## config.mk

```make
export PLATFORM = ihp-sg13g2
export DESIGN_NAME = le_slice_alu
export DESIGN_NICKNAME = d
export VERILOG_FILES = /design/src/rtl/le_alu_pkg.sv /design/src/rtl/le_slice.sv /design/src/rtl/le_slice_alu.sv
export SDC_FILE = /design/constraint.sdc
export NUM_CORES = 1
export LEC_CHECK = 0
export BUFFER_PORTS_ARGS = -buffer_cell sg13g2_buf_2
export CORE_MARGIN = 25
export CORE_UTILIZATION = 40
export CTS_CLUSTER_SIZE = 8
export DETAILED_ROUTE_END_ITERATION = 10
export GPL_TIMING_DRIVEN = 0
export SLEW_MARGIN = 10
export SYNTH_ARGS = -nofsm -noshare
export SYNTH_HDL_FRONTEND = slang
export SYNTH_SLANG_ARGS = --single-unit
```

## constraint.sdc

```tcl
create_clock -name clk -period 1.5 [get_ports clk]
set_clock_uncertainty 0.1 [all_clocks]
set_input_delay 0.3 -clock clk [delete_from_list [all_inputs] [get_ports clk]]
set_output_delay 0.3 -clock clk [all_outputs]
set_load 0.02 [all_outputs]
```

## src/rtl/le_alu_pkg.sv

```systemverilog
// Shared definitions for the logic-element ALU: function codes and FSM state type.
package le_alu_pkg;

  localparam logic [3:0] LE_AND    = 4'b0000;
  localparam logic [3:0] LE_OR     = 4'b0001;
  localparam logic [3:0] LE_PASSA  = 4'b0010;
  localparam logic [3:0] LE_NOTA   = 4'b0011;
  localparam logic [3:0] LE_ANDNB  = 4'b0100;
  localparam logic [3:0] LE_ORNB   = 4'b0101;
  localparam logic [3:0] LE_PASSA2 = 4'b0110;
  localparam logic [3:0] LE_XOR    = 4'b0111;

  typedef enum logic [1:0] {
    ST_IDLE = 2'd0,
    ST_RUN  = 2'd1,
    ST_DONE = 2'd2
  } le_state_e;

endpackage

```

## src/rtl/le_slice.sv

```systemverilog
// Combinational SLICE-wide logic element; any code with the top bit set yields zero.
module le_slice
  import le_alu_pkg::*;
#(
  parameter int SLICE = 8
) (
  input  logic [3:0]       func,
  input  logic [SLICE-1:0] a,
  input  logic [SLICE-1:0] b,
  output logic [SLICE-1:0] x
);

  always_comb begin
    x = '0;
    case (func)
      LE_AND:    x = a & b;
      LE_OR:     x = a | b;
      LE_PASSA:  x = a;
      LE_NOTA:   x = ~a;
      LE_ANDNB:  x = a & ~b;
      LE_ORNB:   x = a | ~b;
      LE_PASSA2: x = a;
      LE_XOR:    x = a ^ b;
      default:   x = '0;
    endcase
  end

endmodule

```

## src/rtl/le_slice_alu.sv

```systemverilog
// Multi-cycle logic unit: one SLICE-wide logic element walks the operands, one slice per clock.
// Optional zero/parity flags are built only when LE_SLICE_ALU_FLAGS_EN is defined.
module le_slice_alu
  import le_alu_pkg::*;
#(
  parameter int WIDTH = 32,
  parameter int SLICE = 8
) (
  input  logic             clk,
  input  logic             rst_n,
  input  logic             in_valid,
  output logic             in_ready,
  input  logic [3:0]       in_func,
  input  logic [WIDTH-1:0] in_a,
  input  logic [WIDTH-1:0] in_b,
  output logic             out_valid,
  input  logic             out_ready,
  output logic [WIDTH-1:0] out_result,
  output logic             out_zero,
  output logic             out_parity,
  output logic             busy
);

  localparam int N  = WIDTH / SLICE;
  localparam int CW = (N > 1) ? $clog2(N) : 1;
  localparam logic [CW-1:0] LAST = CW'(N - 1);

  le_state_e state_q, state_d;
  logic [CW-1:0] cnt_q, cnt_d;
  logic [3:0]    func_q, func_d;
  logic [N-1:0][SLICE-1:0] a_q, a_d, b_q, b_d, res_q, res_d;
  logic [SLICE-1:0] slc_x;
  logic accept;

  le_slice #(.SLICE(SLICE)) u_slice (
    .func (func_q),
    .a    (a_q[cnt_q]),
    .b    (b_q[cnt_q]),
    .x    (slc_x)
  );

  assign accept = (state_q == ST_IDLE) && in_valid;

  always_comb begin
    state_d = state_q;
    cnt_d   = cnt_q;
    func_d  = func_q;
    a_d     = a_q;
    b_d     = b_q;
    res_d   = res_q;
    case (state_q)
      ST_IDLE: begin
        if (in_valid) begin
          func_d  = in_func;
          a_d     = in_a;
          b_d     = in_b;
          cnt_d   = '0;
          res_d   = '0;
          state_d = ST_RUN;
        end
      end
      ST_RUN: begin
        res_d[cnt_q] = slc_x;
        cnt_d        = cnt_q + 1'b1;
        if (cnt_q == LAST) state_d = ST_DONE;
      end
      ST_DONE: begin
        if (out_ready) state_d = ST_IDLE;
      end
      default: state_d = ST_IDLE;
    endcase
  end

  always_ff @(posedge clk or negedge rst_n) begin
    if (!rst_n) begin
      state_q <= ST_IDLE;
      cnt_q   <= '0;
      func_q  <= '0;
      a_q     <= '0;
      b_q     <= '0;
      res_q   <= '0;
    end else begin
      state_q <= state_d;
      cnt_q   <= cnt_d;
      func_q  <= func_d;
      a_q     <= a_d;
      b_q     <= b_d;
      res_q   <= res_d;
    end
  end

  assign in_ready   = (state_q == ST_IDLE);
  assign out_valid  = (state_q == ST_DONE);
  assign busy       = (state_q != ST_IDLE);
  assign out_result = res_q;

`ifdef LE_SLICE_ALU_FLAGS_EN
  // Zero starts true and parity starts clear at accept; each RUN cycle folds in one slice.
  logic zero_q, zero_d, par_q, par_d;

  always_comb begin
    zero_d = zero_q;
    par_d  = par_q;
    if (accept) begin
      zero_d = 1'b1;
      par_d  = 1'b0;
    end else if (state_q == ST_RUN) begin
      zero_d = zero_q & ~(|slc_x);
      par_d  = par_q ^ (^slc_x);
    end
  end

  always_ff @(posedge clk or negedge rst_n) begin
    if (!rst_n) begin
      zero_q <= 1'b0;
      par_q  <= 1'b0;
    end else begin
      zero_q <= zero_d;
      par_q  <= par_d;
    end
  end

  assign out_zero   = zero_q;
  assign out_parity = par_q;
`else
  logic unused_accept;
  assign unused_accept = accept;
  assign out_zero      = 1'b0;
  assign out_parity    = 1'b0;
`endif

endmodule

```

==> results.yml, run 1 <==
synth:
  synth_compound_area_share_pct: 6.238
  synth_area_um2: 9711
  synth.top_cell.area_share_pct: 52.47
  synth-seq-area-share_pct: 52.47
  ys_types: 34
  yosysWarningCount: 1
  synth_most_common_cell: "dfrbpq_1"
  synth_area_leaders: "dfrbpq_1, mux2_1, mux4_1"
  synthMuxAreaShare_pct: 23.84
  ys_top_cells_by_count: "dfrbpq_1, mux2_1, nand2_1"
  synth_ff_type: "dfrbpq_1"
  synth-xor-area-share_pct: 0.7474
  netlist_instances: 432
  synth_seq_cells: 104
  synth_top_cell_by_area: "dfrbpq_1"
  synth_area_per_cell_um2: 22.48
  synth_comb_area_leader: "multiplexers"
  synthSimpleGateAreaFrac_pct: 9.324
pwr:
  power_uw: 14540
  p_per_area_nw_per_um2: 1175
  peakVddDrop_mv: 20.99
  leakage_uw: 0.8017
critical_path:
  crit_chain: "buf_16 -> buf_16 -> buf_16 -> mux2_2 -> mux2_1 -> nand4_1 -> a22oi_1 -> buf_4 -> o21ai_1"
  critPathBufInv: 4
  worstPathArrival_ns: 1.57
  crit_family: "buffers and inverters"
  cp_slowest_cell: "dfrbpq_2"
  path_max_fanout: 8
  cp_data_required_time_ns: 1.58
  slowest_delay_ns: 0.20
  path_class: "reg2reg"
  cpMostUsedCell: "buf_16"
  cp-start-kind: "flop"
  cp-end-kind: "flop"
final_layout:
  area_growth_pct: 27.35
  drive_gt1_share_pct: 33.92
  finalNetCount: 694
  instances_no_fill: 628
  antennaDiodeCount: 0
  final_cell_area_um2: 12370
floorplanning:
  initial_core_util_pct: 41.42
  io_pins: 109
  taps: 0
  dieWidth_um: 205.8
  rows: 40
  coreArea_um2: 23440
  die_area_um2: 42360
  die-height_um: 205.8
placement:
  io_buffers: 106
  dpl_cell_area_um2: 10940
  dp.cells: 575
  finalWeightedCongestion: 0.5404
  hpwl_mm: 16.85
global_route:
  grt_pass1_wl_mm: 31.35
  grt_start_max_net_pins: 17
  overflow: 0
  grt_pass1_vias: 4172
  grt_usage_pct: 6.751
  grt_antenna_before_repair: 0
run:
  drv_cap: 0
clocking:
  clkLatencyLatePin_ns: 0.30
  htreeDepth: 4
  cts_hold_buf: 0
  cts_tree: "done"
  clk_pin_slew_ns: 0.03
  clock_sink_count: 104
  cts_buffers: 17
  root_buffer: "buf_8"
  clk_path_buf_depth: 2
outcome:
  violations: "fanout limit"
  status: "finished, violations left"
timing:
  fin_crit_ns: 1.490
  fmax_mhz: 670.9
  hold_viol: 0
  slew_headroom_pct: 90.07
  period_share_pct: 99.36
  rsz0062_at_grt: "yes"
  maxSlewViolCount: 0
  worstMarginPinSlew_ns: 0.2489
  tns_ns: 0
  hold_slack_ns: 0.08908
  setup_viol: 0
  drv_fanout: 1
detailed_routing:
  drtIter0Drc: 191
  dr.pass1.iters: 4
  vias_per_cell: 6.250
  routed_wl_mm: 21.65
  ant_nets: 0
  drc: 0
  vias: 3925
  routedWlPerCell_um: 34.47
hold_path:
  hold_path.class: "in2reg"
[registers in the layout (all words and copies together), names as in the netlist]
name and cells:
b_q 32, state_q 2, a_q 32, cnt_q 2, out_result 32, func_q 4
[repair_timing]
item,CTS,global route
pin swaps,7,15
resized for setup,33,22
gates cloned,0,0
hold endpoints to repair,0,0
endpoints found under the setup margin,89,81
setup buffers,8,21
[final timing paths]
path	startpoint	to	slack [ns]	depth (start not counted)
worst max-delay path	cnt_q[0]$_DFFE_PN0P_	out_result[6]$_DFFE_PN0P_	0.01	9
worst min-delay path	in_b[25]	b_q[25]$_DFFE_PN0P_	0.09	2
worst max register to register	cnt_q[0]$_DFFE_PN0P_	out_result[6]$_DFFE_PN0P_	0.01	9
worst min register to register	out_result[24]$_DFFE_PN0P_	out_result[24]$_DFFE_PN0P_	0.19	2
max in group asynchronous	rst_n	out_result[0]$_DFFE_PN0P_	0.40	4
min in group asynchronous	rst_n	func_q[2]$_DFFE_PN0P_	0.26	2
[routing by layer]
layer	global-route usage, %	wire (um)
Metal2	16.16	11010
Metal3	11.16	9972
Metal4	0.2191	661
Metal5	0	0
[logic make-up (layout without fill, tap and decap cells)]
| logic type | after synthesis | in the layout |
|---|---|---|
| xor+xnor | 5 | 5 |
| other cells | 1 | 2 |
| flops | 104 | 104 |
| mux | 115 | 115 |
| compound gates | 61 | 61 |
| simple gates | 102 | 102 |
| buf+inv | 44 | 239 |
[power breakdown]
group	switching, uW	internal [uW]
combinational	2760	3520
sequential	425	5410
clock	811	1610
total	4000	10500
[placed cells by master, fill, tap and decap left out, types with 2 or more instances in the layout]
cell type  instances
a221oi_1           7
nor2_1             2
nand2b_2           2
mux2_2            16
or3_1              3
o21ai_1           31
a21oi_2            2
tielo              2
buf_16            29
nand2b_1           6
or4_1              2
nand2_1           36
buf_4              9
buf_2            130
and3_1             2
nand3_1           14
buf_8             12
mux4_1            10
mux2_1            89
inv_2              2
dfrbpq_2           2
or2_1             11
xnor2_1            4
inv_1             17
nor2_2             5
nand2_2            2
nand4_1            8
a21oi_1           13
dfrbpq_1         102
nor2b_1            7
a22oi_1            8
buf_1             38
[worst reg2reg max path, stage by stage, from the launching register on]
cell	delay (ns)
dfrbpq_2	0.20
buf_16	0.08
buf_16	0.07
buf_16	0.07
mux2_2	0.19
mux2_1	0.14
nand4_1	0.14
a22oi_1	0.15
buf_4	0.15
o21ai_1	0.07
[cell type report]
cell class,instances,area [um2]
timing repair buffer,171,1774
multi-input combinational,283,3930
inverter,12,81.65
fill,1259,11080
buffer,31,675.0
sequential,104,5098
tie,2,14.52
clock buffer,17,749.3
clock inverter,8,43.55
[per-stage QoR]
step	setup slack (ns)	utilization, %
2_1_floorplan	0.2246	-
3_3_place_gp	-0.3852	45.56
3_5_place_dp	-0.6630	46.67
4_1_cts	0.005439	51.15
5_1_grt	-0.02914	52.76
6_report	0.009571	52.76
Note: power is estimated with default switching activity, not from simulation.
==> run 2: changes to the inputs <==
--- a/config.mk
+++ b/config.mk
@@ -11,6 +11,7 @@
 export CTS_CLUSTER_SIZE = 8
 export DETAILED_ROUTE_END_ITERATION = 10
 export GPL_TIMING_DRIVEN = 0
+export PLACE_DENSITY = 0.73
 export SLEW_MARGIN = 10
 export SYNTH_ARGS = -nofsm -noshare
 export SYNTH_HDL_FRONTEND = slang
==> results.yml, run 2 (synthesized netlist as in run 1, its figures left out) <==
final_layout:
  multi_input_area_um2: 3908
  fillCellCount: 1271
  post-route-util_pct: 51.76
  mostFrequentLayoutCell: "buf_2"
  final_cell_area_um2: 12130
  final_cell_mix: "buf_2, dfrbpq_1, mux2_1, nand2_1, buf_1"
  area_growth_pct: 24.94
  regArea_um2: 5098
  finalNetCount: 686
  drive_gt1_share_pct: 33.06
  antennaDiodeCount: 0
floorplanning:
  taps: 0
  io_pins: 109
  initial_core_util_pct: 41.42
  die-height_um: 205.8
  coreArea_um2: 23440
  rows: 40
  dieWidth_um: 205.8
  die_area_um2: 42360
timing:
  worstMarginPinSlew_ns: 0.2606
  slew_headroom_pct: 89.61
  fmax_mhz: 688.4
  tns_ns: 0
  rsz0062_at_grt: "yes"
  period_share_pct: 96.84
  final.setup.worst_slack_ns: 0.04739
  fin_crit_ns: 1.453
  maxSlewViolCount: 0
  drv_fanout: 1
  hold_viol: 0
  setup_viol: 0
placement:
  hpwl_mm: 16.99
  pre_cts_slack_ns: -0.6343
  finalWeightedCongestion: 0.5480
  dpl_cell_area_um2: 10960
  io_buffers: 106
global_route:
  busiest_layer: "Metal2"
  grt_usage_pct: 6.794
  use_metal3_pct: 11.27
  grt_pass1_wl_mm: 31.67
  grt_start_max_net_pins: 17
  overflow: 0
  grt_pass1_vias: 4211
  grt_util_metal2_pct: 16.44
  grt_antenna_before_repair: 0
  use_metal4_pct: 0
pwr:
  power_uw: 14190
  p_per_area_nw_per_um2: 1170
  seq_power_share_pct: 41.1
  p_clk_share_pct: 17.1
  leakage_uw: 0.8096
  p_sw_uw: 3880
  internal_power_uw: 10310
  swShare_pct: 27.33
  combPwrFrac_pct: 41.8
  peakVddDrop_mv: 14.96
clocking:
  clkLatencyLatePin_ns: 0.30
  cts_buffers: 17
  cts_tree: "done"
  htreeDepth: 4
  clk_path_buf_depth: 2
  clock_sink_count: 104
  root_buffer: "buf_8"
  clk_pin_slew_ns: 0.03
  cts_hold_buf: 0
detailed_routing:
  routedWlPerCell_um: 34.91
  drtIter0Drc: 168
  drc: 0
  ant_nets: 0
  dr.pass1.iters: 4
  vias_per_cell: 6.323
  vias: 3920
  routed_wl_mm: 21.64
critical_path:
  cpMostUsedCell: "buf_16"
  path_class: "reg2reg"
  timing.rr.start: "cnt_q[0]$_DFFE_PN0P_"
  rrSetupSlack_ns: 0.05
  critPathBufInv: 6
  cp-end-kind: "flop"
  crit_chain: "buf_16 -> buf_16 -> buf_16 -> buf_16 -> buf_8 -> mux4_1 -> buf_1 -> a22oi_1 -> o21ai_1"
  worstPathArrival_ns: 1.54
  crit_family: "buffers and inverters"
  cp-start-kind: "flop"
  path_max_fanout: 8
  ff2ff_path_depth: 9
  r2r-end: "out_result[5]$_DFFE_PN0P_"
  cp_data_required_time_ns: 1.58
  cp_slowest_cell: "mux4_1"
  slowest_delay_ns: 0.28
run:
  drv_cap: 0
hold_path:
  hold_path.class: "in2reg"
  hold_path_end: "b_q[16]$_DFFE_PN0P_"
  hold_depth: 2
  hp-start: "in_b[16]"
outcome:
  violations: "fanout limit"
  status: "finished, violations left"
==> run 2: cell types whose count changed in the layout (fill, tap and decap cells not counted), sizes merged <==
| cell | before | now |
|---|---|---|
| buf | 218 | 210 |
==> run 2: power groups by stage <==
| stage | sequential, uW | combinational (uW) | clock (uW) |
|---|---|---|---|
| after global routing | 5920 | 6340 | 2580 |
| after floorplan | 5840 | 3850 | 0 |
| final | 5830 | 5930 | 2430 |
| after CTS | 5850 | 5650 | 2460 |
| after global placement | 5850 | 5000 | 0 |
| after detailed placement | 5880 | 5240 | 0 |
==> run 2: worst max path at each step <==
stage                                 from                    endpoint  slack, ns  cells after the start
floorplan           state_q[1]$_DFFE_PN0P_       func_q[1]$_DFFE_PN0P_       0.22                      8
global route          cnt_q[0]$_DFFE_PN0P_   out_result[5]$_DFFE_PN0P_      -0.01                      9
finish                cnt_q[0]$_DFFE_PN0P_   out_result[5]$_DFFE_PN0P_       0.05                      9
CTS                 state_q[1]$_DFFE_PN0P_          a_q[2]$_DFFE_PN0P_      0.002                     10
global placement                     rst_n         b_q[26]$_DFFE_PN0P_      -0.40                      1
detailed placement    cnt_q[1]$_DFFE_PN0P_  out_result[20]$_DFFE_PN0P_      -0.63                     10
==> run 2: timing repair <==
| item | in CTS | in global routing |
|---|---|---|
| setup buffers | 10 | 8 |
| gates resized for setup | 26 | 14 |
| endpoints found under the setup margin | 89 | 85 |
| hold endpoints to repair | 0 | 0 |
| pin swaps | 8 | 9 |
| cloned | 0 | 0 |
==> run 2: cell type report <==
type | count | share of cell area, %
Buffer | 32 | 5.189
Clock buffer | 17 | 6.176
Clock inverter | 8 | 0.3589
Inverter | 12 | 0.6580
Multi-Input combinational cell | 283 | 32.21
Sequential cell | 104 | 42.02
Tie cell | 2 | 0.1196
Timing Repair Buffer | 162 | 13.26
==> run 2: routing by layer <==
layer   share of wire, %  wire length (um)
Metal2                52             11250
Metal3                47             10090
Metal4               1.4               311
Metal5                 0                 0
==> run 2: stage by stage <==
stage          instances  hold WS (ns)
2_1_floorplan        433        0.1987
3_3_place_gp         539        0.1710
3_5_place_dp         577        0.1758
4_1_cts              612       0.07165
5_1_grt              620       0.02012
6_report             620       0.08133
==> run 3: changes to the inputs <==
--- a/config.mk
+++ b/config.mk
@@ -10,7 +10,7 @@
 export CORE_UTILIZATION = 40
 export CTS_CLUSTER_SIZE = 8
 export DETAILED_ROUTE_END_ITERATION = 10
-export GPL_TIMING_DRIVEN = 0
+export GPL_TIMING_DRIVEN = 1
 export PLACE_DENSITY = 0.73
 export SLEW_MARGIN = 10
 export SYNTH_ARGS = -nofsm -noshare
==> constraint.sdc (replaced) <==
create_clock -name clk -period 1.5 [get_ports clk]
set_clock_uncertainty 0.1 [all_clocks]
set_input_delay 0.3 -clock clk [delete_from_list [all_inputs] [get_ports clk]]
set_output_delay 0.3 -clock clk [all_outputs]
set_load 0.005 [all_outputs]
==> results.yml, run 3 (synthesized netlist as in run 1, its figures left out) <==
timing:
  hold_viol: 0
  slew_headroom_pct: 85.31
  drv_fanout: 1
  worstMarginPinSlew_ns: 0.3685
  tns_ns: 0
  hold_slack_ns: 0.09512
  period_share_pct: 95.20
  maxSlewViolCount: 0
  fmax_mhz: 700.3
  fin_crit_ns: 1.428
  final.setup.worst_slack_ns: 0.07196
  setup_viol: 0
global_route:
  grt_usage_pct: 6.309
  grt_antenna_before_repair: 0
  grt_pass1_vias: 4053
  overflow: 0
  grt_start_max_net_pins: 17
  grt_pass1_wl_mm: 29.71
critical_path:
  path_max_fanout: 8
  r2r-end: "out_result[25]$_DFFE_PN0P_"
  cp-startpoint: "cnt_q[0]$_DFFE_PN0P_"
  cp-start-kind: "flop"
  timing.rr.start: "cnt_q[0]$_DFFE_PN0P_"
  worstPathArrival_ns: 1.50
  cp-end-kind: "flop"
  cp_data_required_time_ns: 1.57
  path_class: "reg2reg"
  rrSetupSlack_ns: 0.07
  ff2ff_path_depth: 6
pwr:
  internal_power_uw: 9543
  leakage_uw: 0.8368
  p_sw_uw: 3426
  combPwrFrac_pct: 35.9
  p_per_area_nw_per_um2: 1130
  peakVddDrop_mv: 10.92
  swShare_pct: 26.42
  p_clk_share_pct: 18.4
  seq_power_share_pct: 45.7
final_layout:
  area_growth_pct: 18.24
  fillCellCount: 1299
  drive_gt1_share_pct: 30.25
  finalNetCount: 661
  mostFrequentLayoutCell: "buf_2"
  multi_input_area_um2: 3899
  antennaDiodeCount: 0
  regArea_um2: 5097
  final_cell_mix: "buf_2, dfrbpq_1, mux2_1, nand2_1, o21ai_1"
detailed_routing:
  vias: 3789
  drc: 0
  vias_per_cell: 6.368
  ant_nets: 0
  dr.pass1.iters: 4
  drtIter0Drc: 182
  routed_wl_mm: 19.91
  routedWlPerCell_um: 33.46
hold_path:
  hold_path.class: "in2reg"
  hold_path_end: "b_q[21]$_DFFE_PN0P_"
  hp-start: "in_b[21]"
  hold_depth: 2
floorplanning:
  dieWidth_um: 205.8
  taps: 0
  coreArea_um2: 23440
  rows: 40
  io_pins: 109
  die_area_um2: 42360
  die-height_um: 205.8
  initial_core_util_pct: 41.42
clocking:
  cts_tree: "done"
  clk_path_buf_depth: 2
  clkLatencyLatePin_ns: 0.30
  htreeDepth: 4
  clk_pin_slew_ns: 0.03
  cts_buffers: 17
  clock_sink_count: 104
  root_buffer: "buf_8"
outcome:
  violations: "fanout limit"
  status: "finished, violations left"
placement:
  pre_cts_slack_ns: -0.005687
  hpwl_mm: 16.33
  io_buffers: 106
  finalWeightedCongestion: 0.5554
run:
  drv_cap: 0
## run 3: cell types whose count changed in the layout (fill, tap and decap cells not counted), sizes merged
| cell | previous run | this run |
|---|---|---|
| buf | 210 | 186 |
| dlygate4sd1 | 1 | 0 |
## run 3: worst max path at each step
stage	to	depth (start not counted)
floorplan	out_result[30]$_DFFE_PN0P_	7
global placement	out_result[31]$_DFFE_PN0P_	6
detailed placement	out_result[5]$_DFFE_PN0P_	6
CTS	out_result[16]$_DFFE_PN0P_	6
global route	out_result[31]$_DFFE_PN0P_	6
finish	out_result[25]$_DFFE_PN0P_	6
## run 3: layout make-up
class / instances / share of cell area (%)
Sequential cell: 104 / 44.39
Multi-Input combinational cell: 283 / 33.96
Timing Repair Buffer: 169 / 13.92
Clock buffer: 17 / 6.527
Inverter: 12 / 0.6953
Clock inverter: 8 / 0.3793
Tie cell: 2 / 0.1264
## run 3: critical path, stage by stage, from the launching register on
cell and delay, ns:
dfrbpq_1 0.23, buf_2 0.17, mux2_2 0.21, mux2_1 0.14, nand4_1 0.11, a22oi_1 0.22
o21ai_1 0.12
## run 3: timing repair
action / CTS / global route
endpoints found under the hold margin: 0 / 0
setup endpoints to repair: 1 / 19
gates cloned: 0 / 0
pin swaps: 0 / 7
resized for setup: 1 / 3
hold buffers: 0 / 0
setup buffers: 0 / 7
## run 3: per-stage QoR
step / area, um2 / total power [uW] / cells / utilization, %
5_1_grt: 11480 / 13630 / 595 / 48.98
6_report: 11480 / 12970 / 595 / 48.98
3_3_place_gp: 10620 / 10320 / 563 / 45.29
2_1_floorplan: 9718 / 9561 / 433 / -
4_1_cts: 11410 / 12890 / 588 / 48.68
3_5_place_dp: 10620 / 10460 / 563 / 45.29
## run 3: layer usage
metal,up-vias,routed length [um],track usage (%)
Metal5,-,0,0
Metal4,0,633,0.3965
Metal3,93,9133,10.25
Metal2,1734,10140,15.14
Metal1,1962,-,-
## run 3: power groups by stage
| stage | registers, uW | clock network [uW] | logic (uW) |
|---|---|---|---|
| final | 5920 | 2390 | 4660 |
| after global placement | 5950 | 0 | 4370 |
| after floorplan | 5730 | 0 | 3830 |
| after detailed placement | 5970 | 0 | 4490 |
| after global routing | 6040 | 2530 | 5050 |
| after CTS | 5940 | 2430 | 4520 |
